==> src/rtl/mu0_pkg.sv <==
// mu0_pkg: shared definitions for the MU0 accumulator CPU.
//   ADDR_W / DATA_W : word-address and data widths
//   opcode_e        : 4-bit instruction opcodes (8..15 are executed as STP)
//   state_e         : control FSM states
//   jump_taken()    : branch decision for JMP/JGE/JNE given the current ACC
package mu0_pkg;

  localparam int ADDR_W = 12;
  localparam int DATA_W = 16;

  typedef enum logic [3:0] {
    OP_LDA = 4'h0,
    OP_STA = 4'h1,
    OP_ADD = 4'h2,
    OP_SUB = 4'h3,
    OP_JMP = 4'h4,
    OP_JGE = 4'h5,
    OP_JNE = 4'h6,
    OP_STP = 4'h7
  } opcode_e;

  typedef enum logic [1:0] {
    ST_FETCH  = 2'd0,
    ST_DECODE = 2'd1,
    ST_EXEC   = 2'd2,
    ST_HALTED = 2'd3
  } state_e;

  // Branch decision; ACC is the value held during DECODE.
  function automatic logic jump_taken(input opcode_e op, input logic [DATA_W-1:0] acc);
    logic taken;
    case (op)
      OP_JMP:  taken = 1'b1;
      OP_JGE:  taken = (acc[DATA_W-1] == 1'b0);
      OP_JNE:  taken = (acc != {DATA_W{1'b0}});
      default: taken = 1'b0;
    endcase
    return taken;
  endfunction

endpackage

==> src/rtl/cpu_mu0_delay1.sv <==
// cpu_mu0_delay1: MU0 accumulator CPU for a memory with one-cycle read latency.
// Ports:
//   clk       : system clock, rising-edge
//   rst       : asynchronous active-high reset
//   running   : high until an STP (or illegal opcode) has been decoded
//   address   : 12-bit word address to memory
//   write     : store strobe (one cycle per STA)
//   read      : load strobe
//   writedata : store data (the accumulator)
//   readdata  : memory data, valid the cycle after read
// Each instruction is FETCH -> DECODE (-> EXEC for LDA/ADD/SUB). The
// instruction word is decoded straight from readdata in DECODE, so the
// operand access starts in the same cycle the IR is captured.
module cpu_mu0_delay1
  import mu0_pkg::*;
(
  input  logic              clk,
  input  logic              rst,
  output logic              running,
  output logic [ADDR_W-1:0] address,
  output logic              write,
  output logic              read,
  output logic [DATA_W-1:0] writedata,
  input  logic [DATA_W-1:0] readdata
);

  state_e              state_r;
  logic [ADDR_W-1:0]   pc_r;
  logic [DATA_W-1:0]   acc_r;
  logic [DATA_W-1:0]   ir_r;

  opcode_e             dec_op_s;
  logic [ADDR_W-1:0]   dec_s_s;
  opcode_e             exe_op_s;

  assign dec_op_s = opcode_e'(readdata[15:12]);
  assign dec_s_s  = readdata[ADDR_W-1:0];
  assign exe_op_s = opcode_e'(ir_r[15:12]);

  assign running   = (state_r != ST_HALTED);
  assign writedata = acc_r;

  // Memory strobes and address; DECODE outputs follow the word on readdata.
  always_comb begin
    address = pc_r;
    read    = 1'b0;
    write   = 1'b0;
    case (state_r)
      ST_FETCH: begin
        read = 1'b1;
      end
      ST_DECODE: begin
        case (dec_op_s)
          OP_LDA, OP_ADD, OP_SUB: begin
            address = dec_s_s;
            read    = 1'b1;
          end
          OP_STA: begin
            address = dec_s_s;
            write   = 1'b1;
          end
          default: begin
            address = pc_r;
          end
        endcase
      end
      ST_EXEC: begin
        // No access; hold the operand address that was just read.
        address = ir_r[ADDR_W-1:0];
      end
      default: begin
        address = pc_r;
      end
    endcase
  end

  // Control FSM and architectural state (PC, ACC, IR).
  always_ff @(posedge clk or posedge rst) begin
    if (rst) begin
      state_r <= ST_FETCH;
      pc_r    <= {ADDR_W{1'b0}};
      acc_r   <= {DATA_W{1'b0}};
      ir_r    <= {DATA_W{1'b0}};
    end else begin
      case (state_r)
        ST_FETCH: begin
          state_r <= ST_DECODE;
        end
        ST_DECODE: begin
          ir_r <= readdata;
          if (jump_taken(dec_op_s, acc_r)) begin
            pc_r <= dec_s_s;
          end else begin
            pc_r <= pc_r + 12'd1;   // wraps 0xFFF -> 0x000
          end
          case (dec_op_s)
            OP_LDA, OP_ADD, OP_SUB:         state_r <= ST_EXEC;
            OP_STA, OP_JMP, OP_JGE, OP_JNE: state_r <= ST_FETCH;
            default:                        state_r <= ST_HALTED;
          endcase
        end
        ST_EXEC: begin
          case (exe_op_s)
            OP_LDA:  acc_r <= readdata;
            OP_ADD:  acc_r <= acc_r + readdata;
            OP_SUB:  acc_r <= acc_r - readdata;
            default: acc_r <= acc_r;
          endcase
          state_r <= ST_FETCH;
        end
        ST_HALTED: begin
          state_r <= ST_HALTED;
        end
        default: begin
          state_r <= ST_FETCH;
        end
      endcase
    end
  end

endmodule

==> config.mk <==
export PLATFORM = asap7
export DESIGN_NAME = cpu_mu0_delay1
export DESIGN_NICKNAME = d
export VERILOG_FILES = /design/src/rtl/mu0_pkg.sv /design/src/rtl/cpu_mu0_delay1.sv
export SDC_FILE = /design/constraint.sdc
export NUM_CORES = 1
export LEC_CHECK = 0
export BUFFER_PORTS_ARGS = -buffer_cell BUFx2_ASAP7_75t_R
export CORE_ASPECT_RATIO = 1.4
export CORE_MARGIN = 0.75
export CORE_UTILIZATION = 35
export CORNER = BC
export CTS_CLUSTER_SIZE = 30
export DETAILED_ROUTE_END_ITERATION = 12
export GPL_TIMING_DRIVEN = 0
export PLACE_DENSITY_LB_ADDON = 0.3
export SKIP_CTS_REPAIR_TIMING = 1
export SYNTH_ARGS = -nofsm -noshare
export SYNTH_HDL_FRONTEND = slang
export SYNTH_SLANG_ARGS = --single-unit
==> constraint.sdc <==
# times in ps, capacitances in fF
create_clock -name clk -period 670 [get_ports clk]
set_input_delay 167.5 -clock clk [delete_from_list [all_inputs] [get_ports clk]]
set_output_delay 167.5 -clock clk [all_outputs]
set_load 5 [all_outputs]
==> results of run 1 <==
## per-stage QoR
step,hold slack (ps),setup WS (ps)
final,45.7,162
after CTS,45.7,163
after floorplan,42.9,167
after global placement,45.0,129
after detailed placement,45.5,124
after global routing,47.8,157
## logic make-up after synthesis
kind of cell / count (synthesis) / share of synthesized area (%)
AND/OR/NAND/NOR: 205 / 27.4
AO/OA/AOI/OAI: 182 / 30.6
buffers and inverters: 111 / 9.21
flip-flops: 46 / 25.0
XOR/XNOR: 29 / 6.68
adder cells (fa/ha/maj): 5 / 1.05
other: 1 / 0.0628
## cells in the mapped netlist, types with 2 or more instances
cell type and n:
OR4x1_ASAP7_75t_R 11, AO21x1_ASAP7_75t_R 36, OA33x2_ASAP7_75t_R 2, MAJx2_ASAP7_75t_R 4
AOI22x1_ASAP7_75t_R 10, BUFx3_ASAP7_75t_R 2, NAND2x1_ASAP7_75t_R 38, NOR3x1_ASAP7_75t_R 4
OA21x2_ASAP7_75t_R 40, AND4x1_ASAP7_75t_R 11, AOI21x1_ASAP7_75t_R 12, OR3x1_ASAP7_75t_R 41
INVx1_ASAP7_75t_R 69, BUFx6f_ASAP7_75t_R 2, DFFASRHQNx1_ASAP7_75t_R 46, XNOR2x2_ASAP7_75t_R 24
NOR2x1_ASAP7_75t_R 24, OAI22x1_ASAP7_75t_R 4, AO31x2_ASAP7_75t_R 2, OR2x2_ASAP7_75t_R 16
OA211x2_ASAP7_75t_R 28, XOR2x2_ASAP7_75t_R 5, AND3x1_ASAP7_75t_R 23, AND2x2_ASAP7_75t_R 23
OA22x2_ASAP7_75t_R 2, OR5x1_ASAP7_75t_R 4, BUFx2_ASAP7_75t_R 34, AO221x1_ASAP7_75t_R 18
OAI21x1_ASAP7_75t_R 9, NAND3x1_ASAP7_75t_R 3, AND5x1_ASAP7_75t_R 5, BUFx4f_ASAP7_75t_R 3
AO32x1_ASAP7_75t_R 13
## worst paths after layout
path,start,endpoint,slack [ps],depth (start not counted)
max in group asynchronous,rst,ir_r[9],461,4
worst min-delay path,pc_r[11],pc_r[11],46,1
worst max register to register,ir_r[14],writedata[14],239,15
worst min register to register,pc_r[11],pc_r[11],46,1
min in group asynchronous,rst,writedata[3],138,2
worst max-delay path,readdata[15],address[10],162,8
## worst max-delay path, stage by stage
cell and delay, ps:
BUFx2_ASAP7_75t_R 18, OR2x2_ASAP7_75t_R 18, BUFx2_ASAP7_75t_R 22, BUFx2_ASAP7_75t_R 32, NAND2x1_ASAP7_75t_R 9, OA211x2_ASAP7_75t_R 26, AO221x1_ASAP7_75t_R 22, BUFx2_ASAP7_75t_R 20
## per-layer routing
layer	vias to the layer above	GRT usage [%]	share of wire (%)
M1	2227	-	-
M2	3333	19.1	33
M3	325	23.4	57
M4	43	1.98	7.6
M5	0	1.83	2.4
M6	0	0	0
M7	-	0	0
## flip-flops by register name, summed over array words and instances, names as in the netlist
register   cells
pc_r          12
writedata     16
ir_r          16
state_r        2
## placed cells by master, fill, tap and decap left out, types with 4 or more instances in the layout
| master | n |
|---|---|
| BUFx2_ASAP7_75t_R | 80 |
| INVx1_ASAP7_75t_R | 69 |
| DFFASRHQNx1_ASAP7_75t_R | 46 |
| TIEHIx1_ASAP7_75t_R | 46 |
| OR3x1_ASAP7_75t_R | 41 |
| OA21x2_ASAP7_75t_R | 40 |
| NAND2x1_ASAP7_75t_R | 38 |
| AO21x1_ASAP7_75t_R | 36 |
| OA211x2_ASAP7_75t_R | 28 |
| NOR2x1_ASAP7_75t_R | 24 |
| XNOR2x2_ASAP7_75t_R | 24 |
| AND2x2_ASAP7_75t_R | 23 |
| AND3x1_ASAP7_75t_R | 23 |
| AO221x1_ASAP7_75t_R | 18 |
| OR2x2_ASAP7_75t_R | 16 |
| AO32x1_ASAP7_75t_R | 13 |
| AOI21x1_ASAP7_75t_R | 12 |
| OR4x1_ASAP7_75t_R | 11 |
| AND4x1_ASAP7_75t_R | 11 |
| AOI22x1_ASAP7_75t_R | 10 |
| OAI21x1_ASAP7_75t_R | 9 |
| BUFx4_ASAP7_75t_R | 6 |
| XOR2x2_ASAP7_75t_R | 5 |
| AND5x1_ASAP7_75t_R | 5 |
| NOR3x1_ASAP7_75t_R | 4 |
| OR5x1_ASAP7_75t_R | 4 |
| OAI22x1_ASAP7_75t_R | 4 |
| MAJx2_ASAP7_75t_R | 4 |
## power groups by stage
stage	registers, W	clock network (W)	logic, W
after floorplan	0.000231	0	0.000651
after global placement	0.000238	0	0.000769
after detailed placement	0.000238	0	0.000776
after CTS	0.000234	0.0000624	0.000778
after global routing	0.000239	0.0000649	0.000808
final	0.000235	0.0000608	0.000780
## layout make-up
cell class | instances | share of cell area [%]
tap | 122 | 4.46
buffer | 42 | 4.26
timing repair buffer | 47 | 4.77
multi-input combinational | 421 | 57.4
sequential | 46 | 21.9
clock inverter | 2 | 0.201
tie | 46 | 2.52
clock buffer | 6 | 0.732
inverter | 69 | 3.79
==> Implementation_results.wiki, run 1 <==
{| class="wikitable"
! Metric !! Value
|-
| I/O Pins || 49
|-
| Amount of wire on M3 after detailed routing || 1.09 mm
|-
| Layout Nets || 697
|-
| Flops & latches, synth || 46
|-
| Worst endpoint required time || 502 ps
|-
| Overall die width || 13.4 um
|-
| Ranking of synthesized cells by area || DFFASRHQNx1_ASAP7_75t_R 25%, OA21x2_ASAP7_75t_R 5.9%, XNOR2x2_ASAP7_75t_R 5.5%
|-
| Worst Path Class, Setup || in2out
|-
| Share of post-route cells with drive strength above 1 || 36.5%
|-
| Full die area || 244 um^2
|-
| Slew Limit Headroom || 72.3%
|-
| Number of iterations in the first detailed-routing pass || 3
|-
| Placement row count || 61
|-
| Num CTS Buffers || 5
|-
| Clock Tree Buf Depth || 2
|-
| Routed len/inst || 2.39 um
|-
| Async set-or-reset flop fraction in the synthesized netlist || 100%
|-
| Min-delay worst type || reg2reg
|-
| M2 Wirelength || 634 um
|-
| Most used DFF post-synth || DFFASRHQNx1_ASAP7_75t_R
|-
| Synth-to-Final Area Change || 14.5%
|-
| Aggregate global routing overflow || 0
|-
| Proportion of synthesized chip area in sequential cells || 25.0%
|-
| HPWL after detailed placement || 1.50 mm
|-
| Final setup vio count || 0
|-
| Post-Syn Instances || 579
|-
| Per-cell via count in the routed design || 7.40
|-
| Number of pins exceeding their max-slew limit in the final report || 0
|-
| CTS tree || done
|-
| Clock insertion delay at the later pin of the skew report || 46 ps
|-
| Count of non-filler cells in the finished layout || 801
|-
| Number of input and output port buffers inserted || 45
|-
| Avg Inst Size Synth || 0.120 um^2
|-
| Fin Setup TNS || 0 ps
|-
| Routed wire length on M4 || 146 um
|-
| Result of the run || finished clean
|-
| Hold Violations, Final || 0
|-
| Largest net degree at the start of global routing || 21
|-
| Synth Cell Area || 69.6 um^2
|-
| Top cell type's share of synthesized area || 25.0%
|-
| Arrival time reported for the critical path endpoint || 340 ps
|-
| Number of maximum-capacitance constraint violations || 0
|-
| Final critical-path share of the clock period || 75.8%
|-
| Filler cells || 1,045
|-
| Fin util || 40.7%
|-
| Floorplan die height || 18.2 um
|-
| Top cell type by total area after synthesis || DFFASRHQNx1_ASAP7_75t_R
|-
| Antenna diode count || 0
|-
| Worst-Margin Slew || 88.5 ps
|-
| Critical path fanouts, max || 10
|-
| Number of remaining DRC errors || 0
|-
| Final WL || 1.92 mm
|-
| Number of global-route vias before repair || 5,538
|-
| Switching Fraction || 48.3%
|-
| Clock period minus final worst setup slack || 508 ps
|-
| Vias || 5,928
|-
| Cell area after placement || 79.0 um^2
|-
| Routability congestion estimate || 0.565
|-
| Fraction of power consumed by the clock network || 5.7%
|-
| Total power || 0.00108 W
|-
| Sink Count || 46
|-
| Leak pwr || 45.2 nW
|-
| Maximum clock rate || 1.97 GHz
|-
| Kind of end point of the critical path || primary output
|-
| Count of yosys warnings during synthesis || 1
|-
| Remaining antenna violation count || 0
|-
| Sequential Power Share || 21.9%
|-
| RSZ-0062 raised after global routing || false
|-
| Dpl cells || 793
|-
| Cell variety after synth || 44
|-
| Switching power || 0.000520 W
|-
| Int Pwr || 0.000556 W
|-
| CTS root buffer || BUFx4_ASAP7_75t_R
|-
| Clock slew at reported path FFs || 22 ps
|-
| Initial standard-cell utilization of the core || 35.6%
|-
| Largest clock skew in the final design || 3.22 ps
|-
| Area of the core || 196 um^2
|-
| Post-Layout Inst Area || 79.7 um^2
|-
| Maximum level of the CTS H-tree || 2
|-
| Worst-case vdd ir drop || 2.34 mV
|-
| Power density over the cells || 13,500 mW/mm^2
|-
| Critical path startpoint category || input pin
|-
| Combinational fraction of design power || 72.5%
|-
| Area of combinational cells with multiple inputs || 45.8 um^2
|-
| First-pass GRT wire length || 2.94 mm
|-
| Total area of sequential cells || 17.4 um^2
|-
| Global Route Usage Sum || 9.68%
|-
| 1st-iter DRT viols || 116
|}
No activity file was read; power rests on OpenSTA's default activity.
==> run 2: changes to the inputs <==
- clock period: 670 -> 450 ps (I/O delays scaled with it)
==> run 2 against run 1 <==
Die area did not move; clock power is 50% higher; critical endpoint is now writedata[14]; largest cell class unchanged; highest routed layer unchanged; global-route usage did not move; critical path type is now in2reg; sequential share of layout area is essentially flat; clock skew fell by 0.31 ps; setup slack lost 150 ps; register-to-register slack worse by 220 ps; via count fell by 0.35%.
==> Implementation_results.wiki, run 2 (synthesis gave the netlist of run 1 again) <==
{| class="wikitable"
! Metric !! Value
|-
| Result of the run || finished clean
|-
| Area of the core || 196 um^2
|-
| Sink Count || 46
|-
| Power density over the cells || 20,100 mW/mm^2
|-
| Highest-count cells in the layout ignoring fill and taps || 80 x BUFx2_ASAP7_75t_R, 68 x INVx1_ASAP7_75t_R, 46 x DFFASRHQNx1_ASAP7_75t_R, 46 x TIEHIx1_ASAP7_75t_R, 41 x OR3x1_ASAP7_75t_R
|-
| Clock Tree Buf Depth || 2
|-
| Routability congestion estimate || 0.565
|-
| Slew Limit Headroom || 71.9%
|-
| Hold Violations, Final || 0
|-
| Routed len/inst || 2.40 um
|-
| Final setup vio count || 0
|-
| Share of post-route cells with drive strength above 1 || 36.7%
|-
| Largest clock skew in the final design || 2.91 ps
|-
| Aggregate global routing overflow || 0
|-
| WHS Path Cells || 1
|-
| Fin Setup TNS || 0 ps
|-
| Global Route Usage Sum || 9.68%
|-
| Worst endpoint required time || 492 ps
|-
| Kind of end point of the critical path || flop
|-
| First-pass GRT wire length || 2.94 mm
|-
| Maximum clock rate || 2.27 GHz
|-
| Worst Path Class, Setup || in2reg
|-
| Clock period minus final worst setup slack || 441 ps
|-
| Antenna diode count || 0
|-
| Number of input and output port buffers inserted || 45
|-
| Arrival time reported for the critical path endpoint || 483 ps
|-
| Total power || 0.00160 W
|-
| Remaining antenna violation count || 0
|-
| Initial standard-cell utilization of the core || 35.6%
|-
| Worst-case vdd ir drop || 3.52 mV
|-
| Placement row count || 61
|-
| Startpoint of the most critical setup path || readdata[0]
|-
| Final WL || 1.92 mm
|-
| RSZ-0062 raised after global routing || false
|-
| Leak pwr || 45.2 nW
|-
| Post-Layout Inst Area || 79.7 um^2
|-
| Largest net degree at the start of global routing || 21
|-
| Clock insertion delay at the later pin of the skew report || 46 ps
|-
| Vias || 5,907
|-
| Final critical-path share of the clock period || 97.9%
|-
| Min-delay worst type || reg2reg
|-
| Number of remaining DRC errors || 0
|-
| 1st-iter DRT viols || 111
|-
| HPWL after detailed placement || 1.50 mm
|-
| Register-to-Register Path Depth || 15
|-
| Num CTS Buffers || 5
|-
| Layout Nets || 697
|-
| Clock slew at reported path FFs || 22 ps
|-
| Synth-to-Final Area Change || 14.5%
|-
| Critical path startpoint category || input pin
|-
| Overall die width || 13.4 um
|-
| Per-cell via count in the routed design || 7.37
|-
| Floorplan die height || 18.2 um
|-
| Minimum hold slack || 45.6 ps
|-
| Number of global-route vias before repair || 5,538
|-
| Maximum level of the CTS H-tree || 2
|-
| I/O Pins || 49
|-
| Worst slack after detailed placement || -41.3 ps
|-
| Critical path fanouts, max || 10
|-
| Number of maximum-capacitance constraint violations || 0
|-
| Worst-Margin Slew || 90.0 ps
|-
| CTS root buffer || BUFx4_ASAP7_75t_R
|-
| Full die area || 244 um^2
|-
| R2r startpoint || ir_r[14]
|-
| CTS tree || done
|-
| Number of iterations in the first detailed-routing pass || 3
|-
| Number of pins exceeding their max-slew limit in the final report || 0
|-
| Most common cell after layout, fill and taps aside || BUFx2_ASAP7_75t_R
|-
| Cell area after placement || 79.0 um^2
|-
| Hold Path Origin || pc_r[11]
|-
| PnR worst setup slack || 9.24 ps
|}
[run 2: cell types whose count changed in the layout (fill, tap and decap cells not counted)]
cell / previous run / this run
INVx2_ASAP7_75t_R: 0 / 1
INVx1_ASAP7_75t_R: 69 / 68
[run 2: through the flow]
stage          std cells  util, %
2_1_floorplan        624        -
3_3_place_gp         791     40.1
3_5_place_dp         793     40.4
4_1_cts              801     40.7
6_report             801     40.8
5_1_grt              801     40.8
[run 2: layout make-up]
class	instances	area, um^2
Buffer	42	3.40
Clock inverter	2	0.160
Inverter	69	3.03
Multi-Input combinational cell	421	45.8
Fill cell	1046	116
Tap cell	122	3.56
Tie cell	46	2.01
Sequential cell	46	17.4
Clock buffer	6	0.583
Timing Repair Buffer	47	3.81
[run 2: layer usage]
layer	vias up	wire, um	global-route usage (%)
M5	0	44	1.83
M1	2227	-	-
M4	45	141	1.98
M2	3283	646	19.1
M3	352	1090	23.4
M7	-	0	0
M6	0	0	0
[run 2: worst paths after layout]
check	end	slack, ps
worst max-delay path	writedata[14]	9
worst min-delay path	pc_r[11]	46
worst max register to register	writedata[14]	19
worst min register to register	pc_r[11]	46
max in group asynchronous	writedata[9]	295
min in group asynchronous	writedata[3]	83
[run 2: critical path, cell delays in order]
cell,delay (ps)
BUFx2_ASAP7_75t_R,13
BUFx3_ASAP7_75t_R,21
INVx2_ASAP7_75t_R,13
AO21x1_ASAP7_75t_R,14
XNOR2x2_ASAP7_75t_R,26
FAx1_ASAP7_75t_R,30
NOR2x1_ASAP7_75t_R,13
OA211x2_ASAP7_75t_R,30
OR4x1_ASAP7_75t_R,29
AO221x1_ASAP7_75t_R,22
AND5x1_ASAP7_75t_R,24
OA221x2_ASAP7_75t_R,32
OA21x2_ASAP7_75t_R,21
OA211x2_ASAP7_75t_R,25
OR4x1_ASAP7_75t_R,26
OA211x2_ASAP7_75t_R,26
[run 2: report_power, final]
| part | internal [W] | switching (W) | total (W) |
|---|---|---|---|
| combinational | 0.000525 | 0.000636 | 0.00116 |
| sequential | 0.000271 | 0.0000797 | 0.000350 |
| clock | 0.0000324 | 0.0000589 | 0.0000913 |
| total | 0.000827 | 0.000774 | 0.00160 |
